`src/rtl/dodge_pkg.sv`:
```
// dodge_pkg: board defaults, player sprite, LFSR constants and spawn FSM
// states shared by the dodge game blocks.
package dodge_pkg;

  localparam int BOARD_WIDTH_DEF  = 9;
  localparam int BOARD_HEIGHT_DEF = 16;

  // Player sprite, 3 bits per row; index 0 is the bottom board row.
  localparam logic [3:0][2:0] PLAYER_SPRITE = {3'b010, 3'b111, 3'b010, 3'b101};

  localparam logic [15:0] LFSR_SEED = 16'hACE1;
  // x^16+x^14+x^13+x^11+1 in right-shift form: feedback from bits 0,2,3,5.
  localparam logic [15:0] LFSR_TAPS = 16'h002D;

  typedef enum logic [1:0] {
    GAP = 2'd0,
    TOP = 2'd1,
    BOT = 2'd2
  } spawn_state_t;

  function automatic logic [15:0] lfsr_next(input logic [15:0] s);
    return {^(s & LFSR_TAPS), s[15:1]};
  endfunction

endpackage

```
`src/rtl/obstacle_logic_lfsr16.sv`:
```
// lfsr16: free-running 16-bit Fibonacci LFSR, seeded on reset.
module lfsr16
  import dodge_pkg::*;
(
  input  logic        clk,
  input  logic        reset,
  output logic [15:0] q
);

  logic [15:0] q_q, q_d;

  // Next LFSR state.
  always_comb begin
    q_d = lfsr_next(q_q);
  end

  // LFSR register; advances every cycle outside reset.
  always_ff @(posedge clk) begin
    if (reset) q_q <= LFSR_SEED;
    else       q_q <= q_d;
  end

  assign q = q_q;

endmodule

```
`src/rtl/obstacle_logic.sv`:
```
// obstacle_logic: scrolls the falling obstacle field one row per game tick,
// spawns 2-row x 3-column blocks at pseudo-random column groups, strobes
// update_board after each scroll, flags player collisions and counts dodges.
// Optional macro OBSTACLE_SPEEDUP_EN shortens the tick period as score grows.
module obstacle_logic
  import dodge_pkg::*;
#(
  parameter int board_width  = BOARD_WIDTH_DEF,
  parameter int board_height = BOARD_HEIGHT_DEF,
  parameter int tick_period  = 12500000,
  parameter int min_gap      = 3
) (
  input  logic                   clk,
  input  logic                   reset,
  input  logic                   game_Over,
  input  logic [4:0]             player_pos,
  output logic [board_width-1:0] obstacle_data [0:board_height-1],
  output logic                   update_board,
  output logic                   hit,
  output logic [15:0]            score
);

  localparam int CW      = $clog2(tick_period);
  localparam int GW      = $clog2(min_gap + 1);
  localparam int NGROUPS = board_width / 3;

  logic [board_width-1:0] rows_q [0:board_height-1];
  logic [board_width-1:0] rows_d [0:board_height-1];
  logic [CW-1:0]          count_q, count_d, last;
  logic                   tick;
  spawn_state_t           state_q, state_d;
  logic [GW-1:0]          gap_q, gap_d;
  logic [board_width-1:0] pattern_q, pattern_d, top_pattern, new_row;
  logic                   update_q, update_d;
  logic                   hit_q, hit_d, overlap;
  logic [15:0]            score_q, score_d;
  logic [15:0]            lfsr_q;
  logic                   lfsr_unused;
  int                     grp;

  lfsr16 u_lfsr (
    .clk   (clk),
    .reset (reset),
    .q     (lfsr_q)
  );

  assign lfsr_unused = ^lfsr_q[15:8];

`ifdef OBSTACLE_SPEEDUP_EN
  localparam int PW = $clog2(tick_period + 1);
  logic [PW-1:0] period_q, period_d;

  assign last = CW'(period_q - PW'(1));

  // Re-latch the period only on a wrap so a change never cuts a tick short.
  always_comb begin
    period_d = period_q;
    if (tick) begin
      if (score_d >= 16'd64)      period_d = PW'(tick_period >> 2);
      else if (score_d >= 16'd32) period_d = PW'(tick_period >> 1);
      else                        period_d = PW'(tick_period);
    end
  end

  // Effective tick period register.
  always_ff @(posedge clk) begin
    if (reset) period_q <= PW'(tick_period);
    else       period_q <= period_d;
  end
`else
  assign last = CW'(tick_period - 1);
`endif

  assign tick = (count_q == last) && !game_Over;

  // Tick counter: wraps at the period, holds while the game is over.
  always_comb begin
    count_d = count_q;
    if (!game_Over) count_d = (count_q == last) ? '0 : count_q + CW'(1);
  end

  // Spawn FSM: gap rows, then the top and bottom rows of one block.
  always_comb begin
    grp         = int'(lfsr_q[7:0]) % NGROUPS;
    top_pattern = board_width'(3'b111) << (3 * grp);
    state_d     = state_q;
    gap_d       = gap_q;
    pattern_d   = pattern_q;
    new_row     = '0;
    if (tick) begin
      case (state_q)
        GAP: begin
          if (gap_q == GW'(1)) state_d = TOP;
          else                 gap_d   = gap_q - GW'(1);
        end
        TOP: begin
          pattern_d = top_pattern;
          new_row   = top_pattern;
          state_d   = BOT;
        end
        BOT: begin
          new_row = pattern_q;
          gap_d   = GW'(min_gap);
          state_d = GAP;
        end
        default: state_d = GAP;
      endcase
    end
  end

  // Row scroll, dodge scoring and strobe generation.
  always_comb begin
    rows_d   = rows_q;
    score_d  = score_q;
    update_d = tick;
    if (tick) begin
      if (rows_q[board_height-1] != '0 && rows_q[board_height-2] == '0 &&
          score_q != 16'hFFFF)
        score_d = score_q + 16'd1;
      for (int unsigned i = 1; i < board_height; i++) rows_d[i] = rows_q[i-1];
      rows_d[0] = new_row;
    end
  end

  // Sticky collision: sprite rows against the bottom four board rows.
  always_comb begin
    overlap = 1'b0;
    if (int'(player_pos) < NGROUPS) begin
      for (int unsigned r = 0; r < 4; r++) begin
        overlap = overlap |
          (|(rows_q[board_height-1-r] &
             (board_width'(PLAYER_SPRITE[r]) << (3 * int'(player_pos)))));
      end
    end
    hit_d = hit_q | overlap;
  end

  // State registers.
  always_ff @(posedge clk) begin
    if (reset) begin
      rows_q    <= '{default: '0};
      count_q   <= '0;
      state_q   <= GAP;
      gap_q     <= GW'(min_gap);
      pattern_q <= '0;
      update_q  <= 1'b0;
      hit_q     <= 1'b0;
      score_q   <= '0;
    end else begin
      rows_q    <= rows_d;
      count_q   <= count_d;
      state_q   <= state_d;
      gap_q     <= gap_d;
      pattern_q <= pattern_d;
      update_q  <= update_d;
      hit_q     <= hit_d;
      score_q   <= score_d;
    end
  end

  assign obstacle_data = rows_q;
  assign update_board  = update_q;
  assign hit           = hit_q;
  assign score         = score_q;

endmodule

```
`config.mk`:
```
export PLATFORM = asap7
export DESIGN_NAME = obstacle_logic
export DESIGN_NICKNAME = d
export VERILOG_FILES = /design/src/rtl/dodge_pkg.sv /design/src/rtl/obstacle_logic_lfsr16.sv /design/src/rtl/obstacle_logic.sv
export SDC_FILE = /design/constraint.sdc
export NUM_CORES = 1
export LEC_CHECK = 0
export BUFFER_PORTS_ARGS = -buffer_cell BUFx2_ASAP7_75t_R
export CELL_PAD_IN_SITES_DETAIL_PLACEMENT = 1
export CELL_PAD_IN_SITES_GLOBAL_PLACEMENT = 2
export CORE_ASPECT_RATIO = 2
export CORE_MARGIN = 2.5
export CORE_UTILIZATION = 24
export CORNER = BC
export DETAILED_ROUTE_END_ITERATION = 10
export PLACE_DENSITY_LB_ADDON = 0.3
export SLEW_MARGIN = 20
export SYNTH_ARGS = -nofsm -noshare
export SYNTH_HDL_FRONTEND = slang
export SYNTH_SLANG_ARGS = --single-unit
```
`constraint.sdc`:
```
# times in ps, capacitances in fF
create_clock -name clk -period 445 [get_ports clk]
set_input_delay 89 -clock clk [delete_from_list [all_inputs] [get_ports clk]]
set_output_delay 89 -clock clk [all_outputs]
set_load 1 [all_outputs]
```
* Yosys cells after proc, flatten, opt, wreduce, memory -nomap -nowiden
Cells that the tools add are included.
** Word-level totals
- Bits of input ports :: 8
- Register bits after elaboration :: 215
** Cells by class
- $add $sub $neg :: 3
- Reductions and logical operators :: 17
- Bitwise operators :: 8
- $mul :: 2
- $lt $le $gt $ge :: 1
- Div/mod/pow operators :: 1
- Shift operators :: 4
- Mux-type cells :: 7
- Eq/ne operators :: 7
** Operators with widths (number)
- << shifter 3 x 32 -> 9 bit (first input constant) :: 3
- AND 9 bit :: 4
- OR reduction 9 bit :: 4
- modulo 9 x 3 -> 32 bit (second input constant) :: 1
- multiplier 3 x 32 -> 32 bit (first input constant) :: 1
- adder 24 x 1 -> 24 bit (second input constant) :: 1
- == test 24 bit (second input constant) :: 1
- two-way mux 24 bit :: 1
- one-hot mux 9 bit (2 select lines) :: 1
- adder 16 x 1 -> 16 bit (second input constant) :: 1
- != test 16 bit (second input constant) :: 1
- parity 16 bit :: 1
- logical NOT 9 bit :: 1
- nonzero test 9 bit :: 1
- << shifter 2 x 7 -> 9 bit (first input constant) :: 1
- one-hot mux 2 bit (2 select lines) :: 2
- multiplier 2 x 5 -> 7 bit (first input constant) :: 1
- AND reduction 2 bit :: 3
- < comparator 5 x 2 -> 1 bit (second input constant) :: 1
- == test 2 x 1 -> 1 bit (second input constant) :: 2
- two-way mux 2 bit :: 2
- != test 2 bit (second input constant) :: 2
- OR 1 bit :: 4
- logical AND 1 bit :: 3
- 7 further kinds :: 7

* Logic depth before layout (Yosys ltp)
Gate-level depths: netlist of the first run.
- Word-level depth :: 9
- Mapped depth :: 10
- Depth with buffers taken out :: 8

* By module
From an unflattened synthesis of the first run, not the netlist that was laid out.
** Second synthesis, totals
- Cell total of the unflattened synthesis :: 864
- Area, all modules :: 107.367 µm²
** By module, submodules not included
- obstacle_logic :: sequential area each 42.282 µm², area an instance 98.794 µm², instances 1, cells an instance 796
- lfsr16 :: sequential area each 4.666 µm², area an instance 8.573 µm², instances 1, cells an instance 68

* Worst setup path before layout of the first run
OpenSTA, ideal clock, no wires.
- Kind :: input -> register
- From :: input game_Over
- To :: register count_q[19]
- Arrival time :: 343.7 ps
- Required time :: 430.0 ps
- Cell stages on the path :: 8
- Library setup time :: 15.0 ps
- Slack :: 86.3 ps
- Cell sequence :: OR5x2 > OR4x2 > OR4x2 > OR4x2 > OR3x2 > OR2x4 > XOR2x2 > AND2x2
** RTL lines
- start, declared :: line obstacle_logic.sv:15 : input logic game_Over,
- end signal, assigned :: line obstacle_logic.sv:151 : count_q <= count_d;
- end, declared :: line obstacle_logic.sv:29 : logic [CW-1:0] count_q, count_d, last;

* Worst setup path after layout of the first run
- From :: register count_q[0]
- To :: register count_q[19]
** On the way
- Longest elaborated chain between the ends :: 2
- Elaborated cells between the ends (all ways) :: 3
- Classes of those cells :: add/sub (1); eq/ne (1); mux (1)
** Ends and longest elaborated chain
- adder 24 x 1 -> 24 bit or == test 24 bit (tied branches) :: line obstacle_logic.sv:79 : if (!game_Over) count_d = (count_q == last) ? '0 : count_q + CW'(1);
- two-way mux 24 bit * :: line obstacle_logic.sv:79
Mark *: on every way between the ends. The rest lies on a longest branch, timed or not.
A chain may end at the register's enable or synchronous reset.

==> impl_results.md, run 1 <==
- Yosys top cell area share: about 44%
- Mean post-synth cell area: approximately 0.13 µm²
- Fraction of final layout cells sized beyond drive strength 1: a little under 50%
- Global Route M2 Usage: under 10%
- Root Driver: BUFx8
- Crit-path max FO: 7
- Largest net degree at the start of global routing: between 80 and 90
- Crit Path Class: reg -> reg
- CP most frequent cell: OR4x2
- Worst-Skew Late Latency: around 62 ps
- Critical path endpoint category: flop
- Footprint of the multi-input gates: ~46 µm²
- CTS tree: built
- PwrDens: about 10000 nW/µm²
- Tmin final: ~330 ps
- Main flop type after synthesis: DFFHQNx1
- Post-DRT Antenna Nets: 0
- Synth unique cells: 32
- Min Hold Slack: approximately 29 ps
- Cells after Synth: between 800 and 900
- First-pass GRT wire length: 4160 µm
- Cells after DPL: 1132
- Non-filler cells in the finished layout: around 1200
- Post-Syn Nets: between 800 and 900
- Post-CTS resize count: 0
- M4 wire length: about 280 µm
- Power Total: about 1.3 mW
- IO Count: 170
- Clock sink count: ~160
- Post-CTS Setup Bufs: 0
- Cell family with most CP delay: simple AND/OR/NAND/NOR gates
- Die area: between 600 and 700 µm²
- Most Crowded Layer GR: M3
- # rows: 109
- Die width: about 20 µm
- Largest area contributor in the netlist: DFFHQNx1
- Placed Area: 118 µm²
- Ys async rst share: 0%
- CP required: ~500 ps
- CP Depth: 8
- DRC Markers: 0
- Maximum VDD drop: between 3 and 4 mV
- Total Wirelength: between 2000 and 3000 µm
- WL/cell: roughly 2.4 µm
- Setup crit start kind: flop
- Area Growth Syn to Fin: 18.9%
- Initial core utilization: approximately 24%
- Final instance area: roughly 130 µm²
- Total GRT Usage: under 10%
- R2R setup slack: between 100 and 150 ps
- Post-synthesis sequential area ratio: ~44%
- Lkg Pwr: 89.2 nW
- N_diodes: 0
- Grt M3 use: about a tenth
- M2 WL: between 1000 and 1500 µm
- Vias in the first global route: between 6000 and 7000
- Layout Skew: ~6.6 ps
- Max_cap viols: 0
- Vias: 7173
- RSZ-0062 raised after global routing: false
- M4 GRT Util: 2.48%
- Final worst path period share: between 70% and 80%
- R2r worst-path depth: 8
- DR vias/cell: approximately 6.2
- Seq. cell area: ~47 µm²
- Post-placement setup slack: approximately 56 ps
- Final setup viols: 0
- Iter 0 DRT Violations: roughly 130
- Relative slew slack: around half
- CTS Hold Bufs: 0
- Final hold viol count: 0
- Fillers: between 2000 and 2500
- WP data arrival: 380 ps
- WL M3: 1350 µm
- Slew Limit Fails: 0
- Clk slew on worst S/H paths: 11 ps
- # H-tree levels: 4
- WP buf/inv: 0
- Final Core Density: 28.9%
- Post-DP HPWL: 2120 µm
- Die height: roughly 35 µm
- Top post-synthesis cells by area: DFFHQNx1 (44%), OA211x2 (10%), OR2x2 (7.9%), BUFx2 (6.5%), INVx1 (5.7%)
- Yosys warns: 1
- TritonCTS buffer count: 17
- Tightest Pin Transition: roughly 160 ps
- Maximum clock frequency: slightly above 3 GHz
- Slowest CP cell: OR5x2
- Worst min-delay path category: reg -> reg
- Mapped Area: 106 µm²
- Register bit total from synthesis: 161
- Status: completed
- Setup TNS: 0 ps
- GRT overflow: 0
- Crit-path cells: OR5x2, OR4x2, OR4x2, OR4x2, OR3x2, OR2x4, XOR2x2, AND2x2
- Port Buffer Count: approximately 170
- Hold path depth: 1
- Worst path max stage delay: between 40 and 50 ps
- CORE AREA: about 440 µm²
- Nets: ~940
- Final worst slack: around 120 ps
- Max Root-Sink Buffers: 2
- GPL Wtd Cong: 0.523
- Pre-antenna DRT Iters: 2
[cell usage after synthesis, types with 5 or more instances]
library cell and count:
OA211x2 92, OA21x2 12, OR5x1 6, AND2x2 16, AND5x1 5, AO21x1 12
NOR2x1 20, DFFHQNx1 161, BUFx2 95, XOR2x2 8, XNOR2x2 9, AND3x1 34
OAI21x1 15, OR4x1 14, OR3x1 15, AOI21x1 9, OR2x2 96, NAND2x1 37
AND4x1 11, INVx1 137
[routing by layer]
metal  part of all wire [%]  vias up
M1                        -     2894
M2                       39     3924
M3                       48      294
M4                      9.9       61
M5                      3.2        0
M6                        0        0
M7                        0        -
[final timing paths]
path	start	to
worst min-delay path	u_lfsr.q[12]	u_lfsr.q[11]
worst min register to register	u_lfsr.q[12]	u_lfsr.q[11]
worst max register to register	count_q[0]	count_q[19]
worst max-delay path	count_q[0]	count_q[19]
[layout make-up]
| type | count | share of cell area, % |
|---|---|---|
| clock buffer | 26 | 5.77 |
| clock inverter | 5 | 0.325 |
| inverter | 137 | 4.78 |
| multi-input combinational | 443 | 36.6 |
| timing repair buffer | 173 | 10.2 |
| tap | 218 | 5.05 |
| sequential | 161 | 37.3 |
[flip-flops by register name, summed over array words and instances (netlist names)]
name	cells
pattern_q	3
gap_q	2
u_lfsr.q	16
update_board	1
obstacle_data	96
hit	1
state_q	2
count_q	24
score	16
[where the power goes]
group | switching (mW) | total, mW | leakage, nW | internal (mW)
Sequential | 0.00581 | 0.557 | 26.2 | 0.552
Combinational | 0.0255 | 0.0426 | 55.5 | 0.0170
Clock | 0.247 | 0.718 | 7.52 | 0.471
[logic make-up after synthesis]
logic type,count (synthesis),share of synthesized area [%]
AND/OR/NAND/NOR,271,23.7
AO/OA/AOI/OAI,154,17.0
buffers and inverters,232,12.2
flip-flops,161,44.4
XOR/XNOR,18,2.74
[cells in the final DEF, fill, tap and decap left out, types with 16 or more instances in the layout]
cell type	instances
AND3x1	34
BUFx2	173
DFFHQNx1	161
AND2x2	16
NOR2x1	20
BUFx16f	16
NAND2x1	36
OA211x2	92
OR2x2	96
INVx1	136
Note: power is estimated with default switching activity, not from simulation.
==> run 2: changes to the inputs <==
==> constraint.sdc (replaced) <==
# times in ps, capacitances in fF
create_clock -name clk -period 300 [get_ports clk]
set_input_delay 60 -clock clk [delete_from_list [all_inputs] [get_ports clk]]
set_output_delay 60 -clock clk [all_outputs]
set_load 1 [all_outputs]
==> impl_results.md, run 2 (same netlist as run 1, synthesis figures left out) <==
- Min Hold Slack: approximately 20 ps
- Post-DRT Antenna Nets: 0
- Clk slew on worst S/H paths: about 12 ps
- N_diodes: 0
- Max_cap viols: 0
- Vias in the first global route: 6978
- # H-tree levels: 4
- RSZ-0062 raised after global routing: false
- Nets: slightly below 1000
- CTS Hold Bufs: 0
- IO Count: 170
- Lkg Pwr: between 90 and 100 nW
- Final hold viol count: 0
- Crit-path max FO: 7
- WP data arrival: between 300 and 400 ps
- Largest net degree at the start of global routing: approximately 70
- Pre-antenna DRT Iters: 3
- Tightest Pin Transition: roughly 110 ps
- GPL Wtd Cong: about 0.54
- Maximum clock frequency: approximately 3.5 GHz
- Seq. cell area: about 47 µm²
- # rows: 109
- Post-DP HPWL: 2180 µm
- PwrDens: about 15000 nW/µm²
- Slew Limit Fails: 0
- Fillers: 2332
- Area Growth Syn to Fin: 21.5%
- CP required: approximately 350 ps
- Status: completed
- Relative slew slack: roughly 67%
- Layout Skew: between 6 and 7 ps
- R2R setup slack: between 10 and 15 ps
- Final worst path period share: a little over nine tenths
- CTS tree: built
- Tmin final: between 200 and 300 ps
- First-pass GRT wire length: ~4200 µm
- Critical path endpoint category: flop
- Post-CTS resize count: 0
- Footprint of the multi-input gates: 46.1 µm²
- Worst min-delay path category: in -> reg
- Worst-Skew Late Latency: 63 ps
- CORE AREA: 435 µm²
- Most common cell after layout, fill and taps aside: BUFx2
- Die area: 689 µm²
- Total Wirelength: 2830 µm
- Crit Path Class: reg -> reg
- DRC Markers: 0
- GRT overflow: 0
- Fraction of final layout cells sized beyond drive strength 1: about half
- Iter 0 DRT Violations: ~150
- Setup crit start kind: flop
- Root Driver: BUFx8
- Maximum VDD drop: between 5 and 6 mV
- Post-CTS Setup Bufs: 0
- Post-placement setup slack: -12.9 ps
- Total GRT Usage: 4.94%
- Port Buffer Count: 169
- Die width: 19.8 µm
- Final setup viols: 0
- Initial core utilization: about 24%
- Final worst slack: around 14 ps
- Most frequent cells in the layout: BUFx2 (169), DFFHQNx1 (161), INVx1 (136)
- Die height: between 30 and 40 µm
- WL/cell: around 2.4 µm
- Vias: 7259
- Max Root-Sink Buffers: 2
- DR vias/cell: 6.11
- Number of flip-flops under the largest register name: 96
- Clock sink count: between 150 and 200
- TritonCTS buffer count: 17
## run 2: cell types whose count changed in the layout (fill, tap and decap cells not counted), moves of 2 or more
cell and change:
CKINVDCx5p33 +2, BUFx24 -2, BUFx3 +24, BUFx2 -4, INVx3 -2, INVx6 +4
## run 2: critical path, stage by stage (launching register included)
cell and delay [ps]:
DFFHQNx1 42, OR5x2 42, OR4x2 31, OR4x2 33, OR4x2 33, OR3x2 33
OR4x1 32, NAND2x1 9, OA211x2 20
## run 2: path summary, 6_finish.rpt
check	to	cells after the start	start
max	count_q[21]	8	count_q[2]
min	hit	3	player_pos[3]
max reg2reg	count_q[21]	8	count_q[2]
min reg2reg	u_lfsr.q[13]	1	u_lfsr.q[14]
## run 2: report_power, final
| group | internal, mW | switching (mW) | leakage [nW] |
|---|---|---|---|
| combinational | 0.0288 | 0.0431 | 58.7 |
| sequential | 0.817 | 0.00514 | 26.2 |
| clock | 0.632 | 0.414 | 7.39 |
| total | 1.48 | 0.462 | 92.3 |
## run 2: cell type report
class                      count  share of cell area, %
sequential                   161                   36.5
multi-input combinational    443                   35.8
timing repair buffer         198                   11.7
tap                          218                   4.94
clock buffer                  20                   4.83
inverter                     137                   4.67
clock inverter                12                   1.53
## run 2: stage by stage
| stage | setup TNS [ps] | cells | area, µm² | utilization (%) | power (mW) |
|---|---|---|---|---|---|
| finish | 0 | 1189 | 129 | 29.5 | 1.94 |
| floorplan | -74.0 | 836 | 106 | - | 0.909 |
| global route | 0 | 1189 | 129 | 29.5 | 1.99 |
| detailed placement | -33.7 | 1157 | 120 | 27.7 | 0.920 |
| CTS | 0 | 1189 | 129 | 29.5 | 1.97 |
| global placement | -32.0 | 1157 | 120 | 27.7 | 0.920 |
## run 2: layer usage
layer / up-vias / track usage [%] / wire length, µm
M7: - / 0 / 0
M6: 0 / 0 / 0
M5: 0 / 1.79 / 104
M4: 77 / 2.72 / 303
M3: 268 / 9.97 / 1350
M2: 3971 / 9.62 / 1080
M1: 2943 / - / -
==> run 3: changes to the inputs <==
--- a/config.mk
+++ b/config.mk
@@ -5,7 +5,7 @@
 export SDC_FILE = /design/constraint.sdc
 export NUM_CORES = 1
 export LEC_CHECK = 0
-export BUFFER_PORTS_ARGS = -buffer_cell BUFx2_ASAP7_75t_R
+export BUFFER_PORTS_ARGS = -buffer_cell BUFx4_ASAP7_75t_R
 export CELL_PAD_IN_SITES_DETAIL_PLACEMENT = 1
 export CELL_PAD_IN_SITES_GLOBAL_PLACEMENT = 2
 export CORE_ASPECT_RATIO = 2
==> impl_results.md, run 3 (same netlist as run 1, synthesis figures left out) <==
- Max Root-Sink Buffers: 2
- GRT overflow: 0
- Final worst path period share: a little over nine tenths
- Clk slew on worst S/H paths: between 10 and 15 ps
- DRC Markers: 0
- Setup crit start kind: flop
- M4 wire length: 277 µm
- Power Total: just over 2 mW
- Die width: about 20 µm
- Hold path startpoint: reset
- CORE AREA: 435 µm²
- Post-DRT Antenna Nets: 0
- Final setup viols: 0
- Most common cell after layout, fill and taps aside: BUFx4
- Iter 0 DRT Violations: about 110
- WP data arrival: 336 ps
- N_diodes: 0
- Tmin final: ~290 ps
- Pre-antenna DRT Iters: 4
- Hold Path End: pattern_q[7]
- Min Hold Slack: ~24 ps
- Hold path depth: 2
- Worst-Skew Late Latency: between 60 and 70 ps
- TritonCTS buffer count: 17
- Placed Area: ~130 µm²
- First-pass GRT wire length: 4280 µm
- Post-CTS resize count: 0
- R2R setup slack: between 10 and 15 ps
- Final instance area: approximately 130 µm²
- Max_cap viols: 0
- WL M3: 1390 µm
- Maximum VDD drop: 5.78 mV
- Vias in the first global route: a little over 7000
- Lkg Pwr: ~100 nW
- Footprint of the multi-input gates: about 46 µm²
- Number of flip-flops under the largest register name: 96
- Post-CTS Setup Bufs: 0
- Launching point of the worst reg2reg path: count_q[2]
- # rows: around 110
- Tightest Pin Transition: ~110 ps
- R2r worst-path depth: 8
- Area Growth Syn to Fin: 26.6%
- Layout Skew: 7.05 ps
- Final hold viol count: 0
- Most frequent cells in the layout: BUFx4 (169), DFFHQNx1 (161), INVx1 (136)
- Largest net degree at the start of global routing: 71
- Vias: around 7300
- Final worst slack: 14.5 ps
- Crit-path max FO: 6
- Fraction of final layout cells sized beyond drive strength 1: 49.8%
- Die area: 689 µm²
- Clock sink count: approximately 160
- Post-DP HPWL: 2210 µm
- Die height: 34.7 µm
- GPL Wtd Cong: between 0.5 and 0.6
- Post-placement setup slack: -15.6 ps
- Final Core Density: a little under a third
- DR vias/cell: a little over 6
- Status: completed
- Non-filler cells in the finished layout: 1190
- Nets: 967
- Maximum clock frequency: 3.50 GHz
- PwrDens: ~15000 nW/µm²
- RSZ-0062 raised after global routing: false
- Root Driver: BUFx8
- Crit Path Class: reg -> reg
- Relative slew slack: about two thirds
- Slew Limit Fails: 0
- Critical path endpoint category: flop
- WL/cell: about 2.4 µm
- Seq. cell area: between 40 and 50 µm²
- Port Buffer Count: between 150 and 200
- Cells after DPL: between 1000 and 1500
- Initial core utilization: 24.3%
- Fillers: 2357
- Setup TNS: 0 ps
- CTS Hold Bufs: 0
- CP required: 350 ps
- Total Wirelength: 2870 µm
- Total GRT Usage: 5.05%
- Reg2reg end: count_q[21]
- Worst min-delay path category: in -> reg
- # H-tree levels: 4
- IO Count: 170
- M2 WL: roughly 1100 µm
- CTS tree: built
[run 3: cell count changes in the layout (fill, tap and decap cells not counted), sizes merged]
cell,before,now
INV,146,143
BUF,218,225
CKINVDC,3,0
[run 3: worst max-delay path by stage]
stage	cells after the start	slack (ps)	to	start
2_1_floorplan	8	-23	count_q[21]	game_Over
3_3_place_gp	9	-15	count_q[21]	game_Over
3_5_place_dp	9	-16	count_q[21]	game_Over
4_1_cts	8	14	count_q[21]	count_q[2]
5_1_grt	8	5	count_q[21]	count_q[2]
6_report	8	15	count_q[21]	count_q[2]
[run 3: power by group]
group	leakage (nW)	internal [mW]	switching (mW)	total [mW]
clock network	8.44	0.778	0.383	1.16
logic	65.4	0.0303	0.0432	0.0735
registers	26.2	0.818	0.00512	0.823
total	100	1.63	0.431	2.06
[run 3: per-layer routing]
layer  global-route usage, %  part of all wire (%)
M2                      10.1                    38
M3                      10.3                    49
M4                      2.50                   9.7
M5                      1.60                   3.4
M6                         0                     0
M7                         0                     0
[run 3: final cells by class]
cell class | instances | share of cell area (%)
clock inverters | 6 | 0.413
well taps | 218 | 4.74
clock buffers | 26 | 5.93
flip-flops and latches | 161 | 35.0
multi-input cells | 443 | 34.4
repair buffers | 199 | 15.0
inverters | 137 | 4.48
[run 3: critical path, stage by stage, from the launching register on]
cell and delay, ps:
DFFHQNx1 42, OR5x2 42, OR4x2 30, OR4x2 33, OR4x2 33, OR3x2 32, OR4x1 32, NAND2x1 9
OA211x2 20
